## src/rtl/aria_pkg.sv

```systemverilog
`default_nettype none
// ============================================================================
// Module   : aria_pkg
// Purpose  : Shared definitions for the ARIA host write buffer.
//            - Block width and pad byte constants
//            - One-hot FSM state encoding
//            - Byte masker helper for the final partial word
// Ports    : none (package)
// Revision : 1.0 - initial release
// ============================================================================
package aria_pkg;

  localparam int         ARIA_BLK_W    = 128;
  localparam logic [7:0] ARIA_PAD_BYTE = 8'h80;

  typedef enum logic [3:0] {
    ST_IDLE = 4'b0001,
    ST_FILL = 4'b0010,
    ST_PAD  = 4'b0100,
    ST_OUT  = 4'b1000
  } wb_state_e;

  // Keep the first nb bytes (byte 0 in [31:24]) and zero the rest.
  // With pad80 set, the byte right after the last kept byte becomes the
  // pad marker; nb==4 leaves no room, so the marker goes into a pad word.
  function automatic logic [31:0] aria_mask_word(input logic [31:0] w,
                                                 input logic [2:0]  nb,
                                                 input logic        pad80);
    logic [31:0] r;
    r = '0;
    for (int i = 0; i < 4; i++) begin
      if (i < int'(nb)) begin
        r[31-8*i -: 8] = w[31-8*i -: 8];
      end else if (pad80 && (i == int'(nb))) begin
        r[31-8*i -: 8] = ARIA_PAD_BYTE;
      end
    end
    return r;
  endfunction

endpackage
`default_nettype wire

```

## src/rtl/aria_wr_fifo.sv

```systemverilog
`default_nettype none
// ============================================================================
// Module   : aria_wr_fifo
// Purpose  : Synchronous word FIFO, 2^FIFO_AW entries of DATA_W bits.
//            Read data is presented combinationally from the read pointer.
// Ports    : clk, rst_n      clock, async active-low reset
//            clr_i           synchronous flush (pointers and count to 0)
//            push_i, data_i  write request and data (ignored when full)
//            pop_i, data_o   read request and head-of-queue data
//            count_o         registered occupancy
//            full_o          occupancy == depth
// Revision : 1.0 - initial release
// ============================================================================
module aria_wr_fifo #(
  parameter int FIFO_AW = 4,
  parameter int DATA_W  = 32
) (
  input  logic              clk,
  input  logic              rst_n,
  input  logic              clr_i,
  input  logic              push_i,
  input  logic [DATA_W-1:0] data_i,
  input  logic              pop_i,
  output logic [DATA_W-1:0] data_o,
  output logic [FIFO_AW:0]  count_o,
  output logic              full_o
);

  localparam int             DEPTH    = 1 << FIFO_AW;
  localparam logic [FIFO_AW:0] FULL_CNT = DEPTH[FIFO_AW:0];

  logic [DATA_W-1:0]  mem_q [DEPTH];
  logic [FIFO_AW-1:0] wr_ptr_q;
  logic [FIFO_AW-1:0] rd_ptr_q;
  logic [FIFO_AW:0]   count_q;
  logic               do_push;
  logic               do_pop;

  assign full_o  = (count_q == FULL_CNT);
  assign count_o = count_q;
  assign data_o  = mem_q[rd_ptr_q];

  // A push while full is dropped even if a pop frees a slot this cycle.
  assign do_push = push_i & ~full_o;
  assign do_pop  = pop_i & (count_q != '0);

  always_ff @(posedge clk or negedge rst_n) begin
    if (!rst_n) begin
      wr_ptr_q <= '0;
      rd_ptr_q <= '0;
      count_q  <= '0;
    end else if (clr_i) begin
      wr_ptr_q <= '0;
      rd_ptr_q <= '0;
      count_q  <= '0;
    end else begin
      if (do_push) wr_ptr_q <= wr_ptr_q + 1'b1;
      if (do_pop)  rd_ptr_q <= rd_ptr_q + 1'b1;
      case ({do_push, do_pop})
        2'b10:   count_q <= count_q + 1'b1;
        2'b01:   count_q <= count_q - 1'b1;
        default: count_q <= count_q;
      endcase
    end
  end

  always_ff @(posedge clk) begin
    if (do_push) mem_q[wr_ptr_q] <= data_i;
  end

endmodule
`default_nettype wire

```

## src/rtl/aria_wr_buf.sv

```systemverilog
`default_nettype none
// ============================================================================
// Module   : aria_wr_buf
// Purpose  : Host-side write buffer for the ARIA core. Buffers 32-bit host
//            words, packs them MSW-first into 128-bit blocks against a byte
//            count, masks/pads the final block and offers each block to the
//            core over a vld/rdy handshake.
// Config   : ARIA_WB_PAD80_EN - when defined, ISO/IEC 7816-4 padding
//            (0x80 after the last valid byte, zeros after). Undefined: zero
//            masking/padding only.
// Ports    : clk, rst_n            clock, async active-low reset
//            clr_core              sync clear of FSM, counters and FIFO
//            wb_en, cmd_extend     start command, byte length
//            wr_en, wr_d           host word write
//            wr_full, wr_ovf       FIFO full, sticky dropped-write flag
//            wb_do, wb_d_vld       block data and valid to core
//            wb_d_rdy              core accepts block
//            wb_done               idle with no bytes outstanding
// Revision : 1.0 - initial release
// ============================================================================
module aria_wr_buf
  import aria_pkg::*;
#(
  parameter int FIFO_AW = 4,
  parameter int CNT_W   = 16
) (
  input  logic                  clk,
  input  logic                  rst_n,
  input  logic                  clr_core,
  input  logic                  wb_en,
  input  logic [CNT_W-1:0]      cmd_extend,
  input  logic                  wr_en,
  input  logic [31:0]           wr_d,
  output logic                  wr_full,
  output logic                  wr_ovf,
  output logic [ARIA_BLK_W-1:0] wb_do,
  output logic                  wb_d_vld,
  input  logic                  wb_d_rdy,
  output logic                  wb_done
);

`ifdef ARIA_WB_PAD80_EN
  localparam bit PAD80_EN = 1'b1;
`else
  localparam bit PAD80_EN = 1'b0;
`endif

  wb_state_e             state_q, state_d;
  logic [CNT_W-1:0]      cntr_q, cntr_d;
  logic [ARIA_BLK_W-1:0] buf_q, buf_d;
  logic [1:0]            loop_q, loop_d;
  logic                  ovf_q, ovf_d;
  // Word-aligned message end: the first pad word carries the 0x80 marker.
  logic                  pad80_q, pad80_d;

  logic [31:0]           fifo_dout;
  logic [FIFO_AW:0]      fifo_count;
  logic                  fifo_full;
  logic                  fifo_pop;
  logic                  fifo_clr;

  logic [2:0]            nb;
  logic [CNT_W-1:0]      cntr_nxt;
  logic [31:0]           word_m;

  assign fifo_clr = clr_core | wb_en;

  aria_wr_fifo #(
    .FIFO_AW (FIFO_AW),
    .DATA_W  (32)
  ) u_fifo (
    .clk     (clk),
    .rst_n   (rst_n),
    .clr_i   (fifo_clr),
    .push_i  (wr_en),
    .data_i  (wr_d),
    .pop_i   (fifo_pop),
    .data_o  (fifo_dout),
    .count_o (fifo_count),
    .full_o  (fifo_full)
  );

  always_comb begin
    state_d  = state_q;
    cntr_d   = cntr_q;
    buf_d    = buf_q;
    loop_d   = loop_q;
    pad80_d  = pad80_q;
    fifo_pop = 1'b0;
    ovf_d    = ovf_q | (wr_en & fifo_full);

    // Valid bytes in the head word: all four unless the count runs out.
    nb       = (cntr_q >= CNT_W'(4)) ? 3'd4 : cntr_q[2:0];
    cntr_nxt = (cntr_q < CNT_W'(5)) ? '0 : (cntr_q - CNT_W'(4));
    word_m   = aria_mask_word(fifo_dout, nb, PAD80_EN);

    case (state_q)
      ST_IDLE: begin
        if (cntr_q != '0) state_d = ST_FILL;
      end
      ST_FILL: begin
        if (fifo_count != '0) begin
          fifo_pop = 1'b1;
          buf_d    = {buf_q[ARIA_BLK_W-33:0], word_m};
          loop_d   = loop_q + 2'd1;
          cntr_d   = cntr_nxt;
          if (loop_q == 2'd3) begin
            state_d = ST_OUT;
          end else if (cntr_nxt == '0) begin
            state_d = ST_PAD;
            pad80_d = PAD80_EN && (nb == 3'd4);
          end
        end
      end
      ST_PAD: begin
        buf_d   = {buf_q[ARIA_BLK_W-33:0],
                   (pad80_q ? {ARIA_PAD_BYTE, 24'h0} : 32'h0)};
        pad80_d = 1'b0;
        loop_d  = loop_q + 2'd1;
        if (loop_q == 2'd3) state_d = ST_OUT;
      end
      ST_OUT: begin
        if (wb_d_rdy) begin
          loop_d  = 2'd0;
          buf_d   = '0;
          state_d = (cntr_q != '0) ? ST_FILL : ST_IDLE;
        end
      end
      default: begin
        state_d = ST_IDLE;
      end
    endcase

    if (clr_core) begin
      state_d  = ST_IDLE;
      cntr_d   = '0;
      buf_d    = '0;
      loop_d   = 2'd0;
      ovf_d    = 1'b0;
      pad80_d  = 1'b0;
      fifo_pop = 1'b0;
    end else if (wb_en) begin
      state_d  = ST_IDLE;
      cntr_d   = cmd_extend;
      buf_d    = '0;
      loop_d   = 2'd0;
      ovf_d    = 1'b0;
      pad80_d  = 1'b0;
      fifo_pop = 1'b0;
    end
  end

  always_ff @(posedge clk or negedge rst_n) begin
    if (!rst_n) begin
      state_q <= ST_IDLE;
      cntr_q  <= '0;
      buf_q   <= '0;
      loop_q  <= 2'd0;
      ovf_q   <= 1'b0;
      pad80_q <= 1'b0;
    end else begin
      state_q <= state_d;
      cntr_q  <= cntr_d;
      buf_q   <= buf_d;
      loop_q  <= loop_d;
      ovf_q   <= ovf_d;
      pad80_q <= pad80_d;
    end
  end

  assign wr_full  = fifo_full;
  assign wr_ovf   = ovf_q;
  assign wb_do    = buf_q;
  assign wb_d_vld = (state_q == ST_OUT);
  assign wb_done  = (state_q == ST_IDLE) && (cntr_q == '0);

endmodule
`default_nettype wire

```

## config.mk

```make
export PLATFORM = ihp-sg13g2
export DESIGN_NAME = aria_wr_buf
export DESIGN_NICKNAME = d
export VERILOG_FILES = /design/src/rtl/aria_pkg.sv /design/src/rtl/aria_wr_fifo.sv /design/src/rtl/aria_wr_buf.sv
export SDC_FILE = /design/constraint.sdc
export NUM_CORES = 1
export LEC_CHECK = 0
export BUFFER_PORTS_ARGS = -buffer_cell sg13g2_buf_2
export CELL_PAD_IN_SITES_DETAIL_PLACEMENT = 0
export CELL_PAD_IN_SITES_GLOBAL_PLACEMENT = 1
export CORE_UTILIZATION = 40
export DETAILED_ROUTE_END_ITERATION = 16
export PLACE_DENSITY = 0.62
export SLEW_MARGIN = 20
export SYNTH_ARGS = -nofsm -noshare
export SYNTH_HDL_FRONTEND = slang
export SYNTH_HIERARCHICAL = 1
export SYNTH_SLANG_ARGS = --single-unit
```

## constraint.sdc

```tcl
create_clock -name clk -period 2.1 [get_ports clk]
set_input_delay 0.105 -clock clk [delete_from_list [all_inputs] [get_ports clk]]
set_output_delay 0.105 -clock clk [all_outputs]
set_load 0.005 [all_outputs]
```

==> metrics.cfg, run 1 <==
[outcome]
outcome = complete, but fails checks
violations = fanout limit

[clock_tree]
postCtsSetupBuffers = 0
cts.sinks = 676
cts_buffer_depth = 3
root_buffer = buf_16
cts.clk_slew.worst_paths_ns = 0.03
cts_buffers = 102
worstSkewPairLatency_ns = 0.35
cts_tree = done
htree_levels = 4

[place]
hpwl_um = 85600
gp_congestion = 0.453
port_buffers = 185

[cells_and_area]
drive_gt1_frac = 0.133
diodes = 0
areaGrowthSynthToFinish_pct = 18.4
fin_nets = 3274

[timing]
fin_worst_skew_ns = 0.00792
slew_headroom = 0.755
worst_pin_slew_ns = 0.614
fmaxAchievable_mhz = 538
rsz0062_at_grt = no
min_period_over_period = 0.885
holdWs_ns = 0.125
drv_slew = 0
hold_viol_final = 0
setup_violations = 0
setup_tns_ns = 0
min_period_ns = 1.86
drv_fanout = 1

[routing]
post_drt_wl_per_cell_um = 35.3
vias = 19100
vias_per_cell = 5.90
drt-initial-drc-count = 737
antenna_left = 0
wl_um = 114000
route.detailed.drc = 0
dr.pass1.iters = 4

[setup_path]
required_ns = 2.33
cp_max_fo = 8
cp-end-kind = register
reg2reg_from = u_fifo/count_o[0]
start_kind = register
crit_start = u_fifo/count_o[0]
path_class = reg -> reg
arrival_ns = 2.09

[min_path]
hp-start = wr_d[27]
min_path_type = in -> reg

[power_and_ir_drop]
seq_power_share = 0.585
combinationalPowerShare = 0.037
power.switching_mw = 4.70
p_sw_frac = 0.151
p_per_area_mw_per_mm2 = 452
clockPowerShare = 0.378
ir_worst_vdd_mv = 7.27
total_power_mw = 31.1
cellLeakagePower_nw = 5170
intPower_mw = 26.4

[synthesis]
synth-seq-area-share = 0.568
avgSynthCellArea_um2 = 25.6
ys_warn_count = 4
synth_cell_type_count = 45
syn-cell-area_mm2 = 0.0583
synth-seq-cells = 676
netlist_instances = 2277

[global_route]
grt_overflow = 0
antenna_found_initial = 0
grt_pass1_wl_um = 170000
grt_usage = 0.0849
grt_max_degree = 17
grt_pass1_vias = 21600

[die]
core-area_mm2 = 0.144
die_width_um = 417
die_y_um = 417
pin_count = 186
taps = 0
initial_core_util = 0.404
dieArea_mm2 = 0.174
row_count = 100

[run]
maxCapViolations = 0

[kinds of logic after synthesis]
kind of cell	Yosys count	synth area share
AOI/OAI and AO/OA	217	0.0431
xor gates and xnor gates	19	0.00473
buffers and inverters	374	0.0761
DFF	676	0.568
muxes	678	0.262
other	1	0.000125
and+or+nand+nor	312	0.0458
[worst paths after layout]
kind                                              to  slack [ns]  cells after the start
worst max-delay path                      state_q[3]        0.24                      8
worst min-delay path            u_fifo/mem_q[10][27]        0.13                      3
worst max register to register            state_q[3]        0.24                      8
worst min register to register                wr_ovf        0.30                      2
max in group asynchronous                  wb_do[42]        1.36                      4
min in group asynchronous                 state_q[3]        0.16                      2
[stage by stage]
stage               area, µm²  utilization  std cells  setup slack [ns]
CTS                     69000        0.479       3230            0.0603
floorplan               62000            -       2788             0.367
global placement        62900        0.437       3059             0.122
detailed placement      62900        0.437       3060             0.101
global route            69000        0.479       3230            0.0779
finish                  69000        0.479       3230             0.241
[cell type report]
cell class	instances	area, µm²
Clock buffer	113	5130
Inverter	144	787
Clock inverter	1	10.9
Multi-Input combinational cell	1226	20700
Sequential cell	676	33100
Fill cell	7875	75100
Timing Repair Buffer	558	5530
Tie cell	512	3720
[cells in the final DEF (no fill, tap or decap), types with 23 or more instances in the layout]
cell,n
buf_16,113
o21ai_1,43
buf_8,24
buf_1,214
dfrbpq_1,676
nor2b_1,26
a21o_1,123
nand2_1,40
buf_2,246
mux2_1,529
nor2_1,154
a21oi_1,23
dlygate4sd3_1,56
tiehi,512
mux4_1,147
inv_1,142
[sequential cells by signal, indices dropped and copies added (netlist names)]
signal and cells:
cntr_q 16, loop_q 2, state_q 4, u_fifo/count_o 5, u_fifo/mem_q 512, u_fifo/rd_ptr_q 4, u_fifo/wr_ptr_q 4, wb_do 128
wr_ovf 1
[worst max-delay path, stage by stage, from the launching register on]
cell and delay, ns:
dfrbpq_1 0.24, or4_1 0.26, or2_1 0.18, nand2_2 0.05, buf_1 0.18, buf_1 0.21
a21o_1 0.16, a21oi_1 0.06, dlygate4sd3_1 0.38
[synthesized netlist by cell type, drive strengths merged]
master	count	area, µm²
nand3	16	145
and4	1	14.5
o21ai	43	390
or2	6	54.4
and3	3	38.1
or4	7	105
nand4	4	43.5
inv	144	787
nor2b	28	261
a21o	124	1580
xor2	4	58.1
buf	230	3640
and2	6	54.4
nor2	158	1160
xnor2	15	218
a22oi	15	163
mux2	531	9640
dfrbpq	676	33100
or3	2	27.2
a21oi	26	252
nand2b	14	138
nor3	9	111
tiehi	1	7.26
a221oi	9	131
nor4	15	196
nand3b	1	12.7
mux4	147	5600
nand2	42	308
[metal layers]
layer | global-route usage | wire [µm] | up-vias
Metal2 | 0.195 | 58600 | 8895
Metal5 | 0 | 0 | -
Metal3 | 0.148 | 54900 | 72
Metal1 | - | - | 10100
Metal4 | 0 | 449 | 0
[what timing repair did]
item	in CTS	in global routing
gates resized for setup	0	1
hold buffers	56	0
hold endpoints to repair	82	0
setup endpoints to repair	0	27
[power groups by stage]
stage               logic [mW]  clock network (mW)  registers, mW
floorplan                0.803                   0           18.3
global placement          1.08                   0           18.4
detailed placement        1.09                   0           18.4
CTS                       1.17                11.9           18.2
global route              1.29                12.3           18.3
finish                    1.15                11.8           18.2
(Power assumes the default switching activity.)
==> run 2: changes to the inputs <==
CTS_CLUSTER_SIZE = 7   (was unset)
REMOVE_ABC_BUFFERS = 1   (was unset)
==> metrics.cfg, run 2 (same netlist as run 1, synthesis figures left out) <==
[outcome]
outcome = complete, but fails checks
violations = fanout limit

[place]
port_buffers = 185
postPlaceCellArea_mm2 = 0.0629
hpwl_um = 85100
place_inst = 3070
gp_congestion = 0.467

[die]
initial_core_util = 0.404
die_y_um = 417
core-area_mm2 = 0.144
dieArea_mm2 = 0.174
die_width_um = 417
pin_count = 186
row_count = 100
taps = 0

[routing]
drt-initial-drc-count = 742
metal4_length_um = 1110
dr.pass1.iters = 5
wl_metal3_um = 55200
vias_per_cell = 5.94
antenna_left = 0
wl_um = 115000
metal2_length_um = 58900
top_layer = Metal5
post_drt_wl_per_cell_um = 35.4
route.detailed.drc = 0
vias = 19300

[clock_tree]
cts_buffer_depth = 3
htree_levels = 4
cts.clk_slew.worst_paths_ns = 0.02
cts_tree = done
cts_buffers = 114
root_buffer = buf_16
cts.sinks = 676
cts-resized-gates = 0
worstSkewPairLatency_ns = 0.36

[timing]
fmaxAchievable_mhz = 537
hold_viol_final = 0
slew_headroom = 0.774
min_period_over_period = 0.887
min_period_ns = 1.86
drv_slew = 0
holdWs_ns = 0.116
worst_pin_slew_ns = 0.565
fin_worst_skew_ns = 0.0100
setup_violations = 0
drv_fanout = 1
rsz0062_at_grt = no

[power_and_ir_drop]
total_power_mw = 32.5
cellLeakagePower_nw = 5150
ir_worst_vdd_mv = 4.23
p_per_area_mw_per_mm2 = 466

[cells_and_area]
regMostFlops = u_fifo/mem_q
layout_commonest_cell = dfrbpq_1
fill_cells = 7820
layout_common_cells = 676 x dfrbpq_1, 529 x mux2_1, 512 x tiehi
fin_nets = 3292
diodes = 0
fin_area_mm2 = 0.0696
drive_gt1_frac = 0.137
fin_cells = 3252
areaGrowthSynthToFinish_pct = 19.5
largest_reg_flops = 512

[min_path]
hp-start = wr_d[3]
worstHoldPathCells = 3
min_path_type = in -> reg

[global_route]
grt_pass1_wl_um = 171000
grt_pass1_vias = 21600
grt_usage = 0.0857
antenna_found_initial = 0
grt_overflow = 0
grt_max_degree = 17

[setup_path]
reg2reg_from = u_fifo/count_o[0]
r2r_cells = 6
cp_cell_sequence = nor4_2 > a21oi_2 > nand3_1 > nor2b_2 > buf_2 > mux2_1
cp-end-kind = register
cpPeakStageDelay_ns = 0.47
crit_start = u_fifo/count_o[0]
cp_max_fo = 8
path_class = reg -> reg
required_ns = 2.33
slowest_stage = nor2b_2
start_kind = register
arrival_ns = 2.09
rrSetupSlack_ns = 0.24
cp-endpoint = u_fifo/mem_q[11][23]
r2r_end = u_fifo/mem_q[11][23]

[run]
maxCapViolations = 0

[run 2: changes by cell type in the layout (fill, tap and decap cells not counted)]
| cell | delta |
|---|---|
| buf_1 | +10 |
| inv_4 | -1 |
| dlygate4sd3_1 | -4 |
| nand2_2 | -1 |
| buf_8 | -8 |
| buf_2 | +7 |
| buf_4 | +2 |
| nand2_1 | +1 |
| buf_16 | +16 |
[run 2: repair_timing]
item	4_1_cts	5_1_grt
setup buffers	0	0
hold buffers	52	0
hold endpoints to repair	102	0
[run 2: how the worst min path moves through the flow]
| stage | endpoint | slack [ns] |
|---|---|---|
| after floorplan | cntr_q[14] | 0.16 |
| after global placement | wr_ovf | 0.28 |
| after detailed placement | cntr_q[1] | 0.28 |
| after CTS | u_fifo/mem_q[7][3] | 0.06 |
| after global routing | u_fifo/mem_q[7][3] | 0.06 |
| final | u_fifo/mem_q[7][3] | 0.12 |
[run 2: routing by layer]
metal / up-vias / track usage
Metal5: - / 0
Metal2: 9005 / 0.195
Metal1: 10100 / -
Metal3: 185 / 0.151
Metal4: 2 / 0
[run 2: worst max-delay path, delay by kind of cell, from the launching register on]
kind | cells | cell delay (ns)
flops | 1 | 0.26
simple gates | 3 | 0.89
mux | 1 | 0.19
compound gates | 1 | 0.12
buf+inv | 1 | 0.28
[run 2: area by class of cell]
| cell class | count | area [µm²] | share of cell area |
|---|---|---|---|
| clock buffers | 130 | 5880 | 0.0844 |
| inverters | 144 | 787 | 0.0113 |
| multi-input cells | 1226 | 20700 | 0.297 |
| flip-flops and latches | 676 | 33100 | 0.476 |
| tie cells | 512 | 3720 | 0.0534 |
| repair buffers | 564 | 5410 | 0.0778 |
[run 2: where the power goes]
group	switching [mW]	internal (mW)	total (mW)
Sequential	0.176	18.0	18.2
Combinational	0.545	0.580	1.13
Clock	4.18	8.93	13.1
Total	4.90	27.6	32.5
[run 2: stage by stage]
stage	TNS (ns)	utilization	setup slack [ns]
floorplan	-348.87	-	-2.43
finish	0	0.483	0.237
detailed placement	0	0.436	0.224
CTS	0	0.483	0.176
global placement	0	0.436	0.267
global route	0	0.483	0.0601
==> run 3: changes to the inputs <==
PLACE_DENSITY = 0.65   (was 0.62)
TNS_END_PERCENT = 30   (was unset)
clock period = 1.6 ns   (was 2.1 ns; I/O delays follow)
==> metrics.cfg, run 3 (same netlist as run 1, synthesis figures left out) <==
[setup_path]
crit_start = u_fifo/count_o[0]
reg2reg_from = u_fifo/count_o[0]
cpMostUsedCell = buf_1
path_depth = 8
rrSetupSlack_ns = 0.06
r2r_cells = 8
cpPeakStageDelay_ns = 0.25
r2r_end = u_fifo/mem_q[12][4]
crit_family = simple AND/OR/NAND/NOR gates
slowest_stage = nand3_1
cp_cell_sequence = nor4_2 > buf_1 > a21o_2 > nor3_2 > nand3_1 > buf_4 > buf_1 > mux2_1
cp-endpoint = u_fifo/mem_q[12][4]
path_class = reg -> reg
required_ns = 1.83
start_kind = register
cp_max_fo = 5
arrival_ns = 1.77
cp-end-kind = register
path_buf_inv = 3

[die]
row_count = 100
die_y_um = 417
taps = 0
core-area_mm2 = 0.144
pin_count = 186
die_width_um = 417
initial_core_util = 0.404
dieArea_mm2 = 0.174

[cells_and_area]
regMostFlops = u_fifo/mem_q
layout_commonest_cell = dfrbpq_1
fin_nets = 3356
layout_common_cells = 675 x dfrbpq_1, 529 x mux2_1, 512 x tiehi
drive_gt1_frac = 0.156
areaGrowthSynthToFinish_pct = 21.7
largest_reg_flops = 512
diodes = 0

[min_path]
min_path_type = in -> reg
hp-start = wr_d[3]

[timing]
drv_fanout = 1
fin_worst_skew_ns = 0.00896
hold_viol_final = 0
setup_violations = 0
rsz0062_at_grt = yes
drv_slew = 0
min_period_over_period = 0.960
setup_tns_ns = 0
worst_pin_slew_ns = 0.338
fmaxAchievable_mhz = 651
min_period_ns = 1.54
slew_headroom = 0.865

[global_route]
grt_pass1_wl_um = 170000
grt_overflow = 0
grt_usage = 0.0851
antenna_found_initial = 0
grt_max_degree = 17
grt_pass1_vias = 21600

[routing]
wl_um = 116000
drt-initial-drc-count = 696
vias_per_cell = 5.89
vias = 19500
route.detailed.drc = 0
dr.pass1.iters = 4
antenna_left = 0
post_drt_wl_per_cell_um = 34.9

[power_and_ir_drop]
p_per_area_mw_per_mm2 = 601
total_power_mw = 42.6
ir_worst_vdd_mv = 8.54
cellLeakagePower_nw = 5100

[clock_tree]
htree_levels = 4
cts_buffers = 114
cts.clk_slew.worst_paths_ns = 0.03
cts_buffer_depth = 3
worstSkewPairLatency_ns = 0.35
root_buffer = buf_16
cts_tree = done
cts.sinks = 676

[place]
hpwl_um = 85200
gp_congestion = 0.459
port_buffers = 185

[outcome]
outcome = complete, but fails checks
violations = fanout limit

[run]
maxCapViolations = 0

## run 3: cell types whose count changed in the layout (fill, tap and decap cells not counted), moves of 2 or more
cell           previous run  this run
nor2b_1                  26        24
buf_4                    20        49
nor4_2                    3         6
nor2b_2                   2         4
nor4_1                   12         9
buf_8                    16        46
dlygate4sd3_1            52        49
buf_1                   224       228
buf_16                  129       132
## run 3: timing repair
item	in CTS	in global routing
resized for setup	0	15
endpoints found under the hold margin	88	0
setup endpoints to repair	2	178
pin swaps	1	8
setup buffers	2	27
hold buffers	49	0
## run 3: tightest hold or removal path: cells and delay by family
kind,cells,cell delay (ns)
mux,1,0.14
buf+inv,2,0.20
## run 3: worst min path at each step
stage                                    end  cells after the start
after floorplan                   cntr_q[14]                      1
after CTS                 u_fifo/mem_q[2][3]                      3
after global routing      u_fifo/mem_q[2][3]                      3
after global placement             cntr_q[0]                      3
final                     u_fifo/mem_q[2][3]                      3
after detailed placement          cntr_q[14]                      2
## run 3: cell type report
type / instances / area, µm²
repair buffers: 628 / 6670
clock buffers: 130 / 5880
multi-input cells: 1226 / 20700
fillers: 7734 / 73200
inverters: 144 / 789
tie cells: 512 / 3720
flip-flops and latches: 676 / 33100
## run 3: where the power goes
part / switching [mW] / internal [mW]
clock: 5.47 / 11.7
sequential: 0.234 / 23.7
combinational: 0.726 / 0.807
## run 3: layer usage
layer,wire length (µm),part of all wire,global-route usage
Metal2,60400,0.52,0.196
Metal3,54600,0.47,0.148
Metal4,783,0.0068,0
Metal5,9,0.000078,0
## run 3: per-stage QoR
stage                     area (µm²)  setup slack, ns  std cells  utilization  hold slack [ns]
after detailed placement       63900          0.00191       3108        0.443            0.265
after global placement         63900          -0.0177       3108        0.443            0.274
after floorplan                58300            -2.93       2558            -            0.133
after global routing           70900          -0.0282       3316        0.492           0.0482
final                          70900           0.0647       3316        0.492            0.108
after CTS                      70600          -0.0293       3289        0.490           0.0320
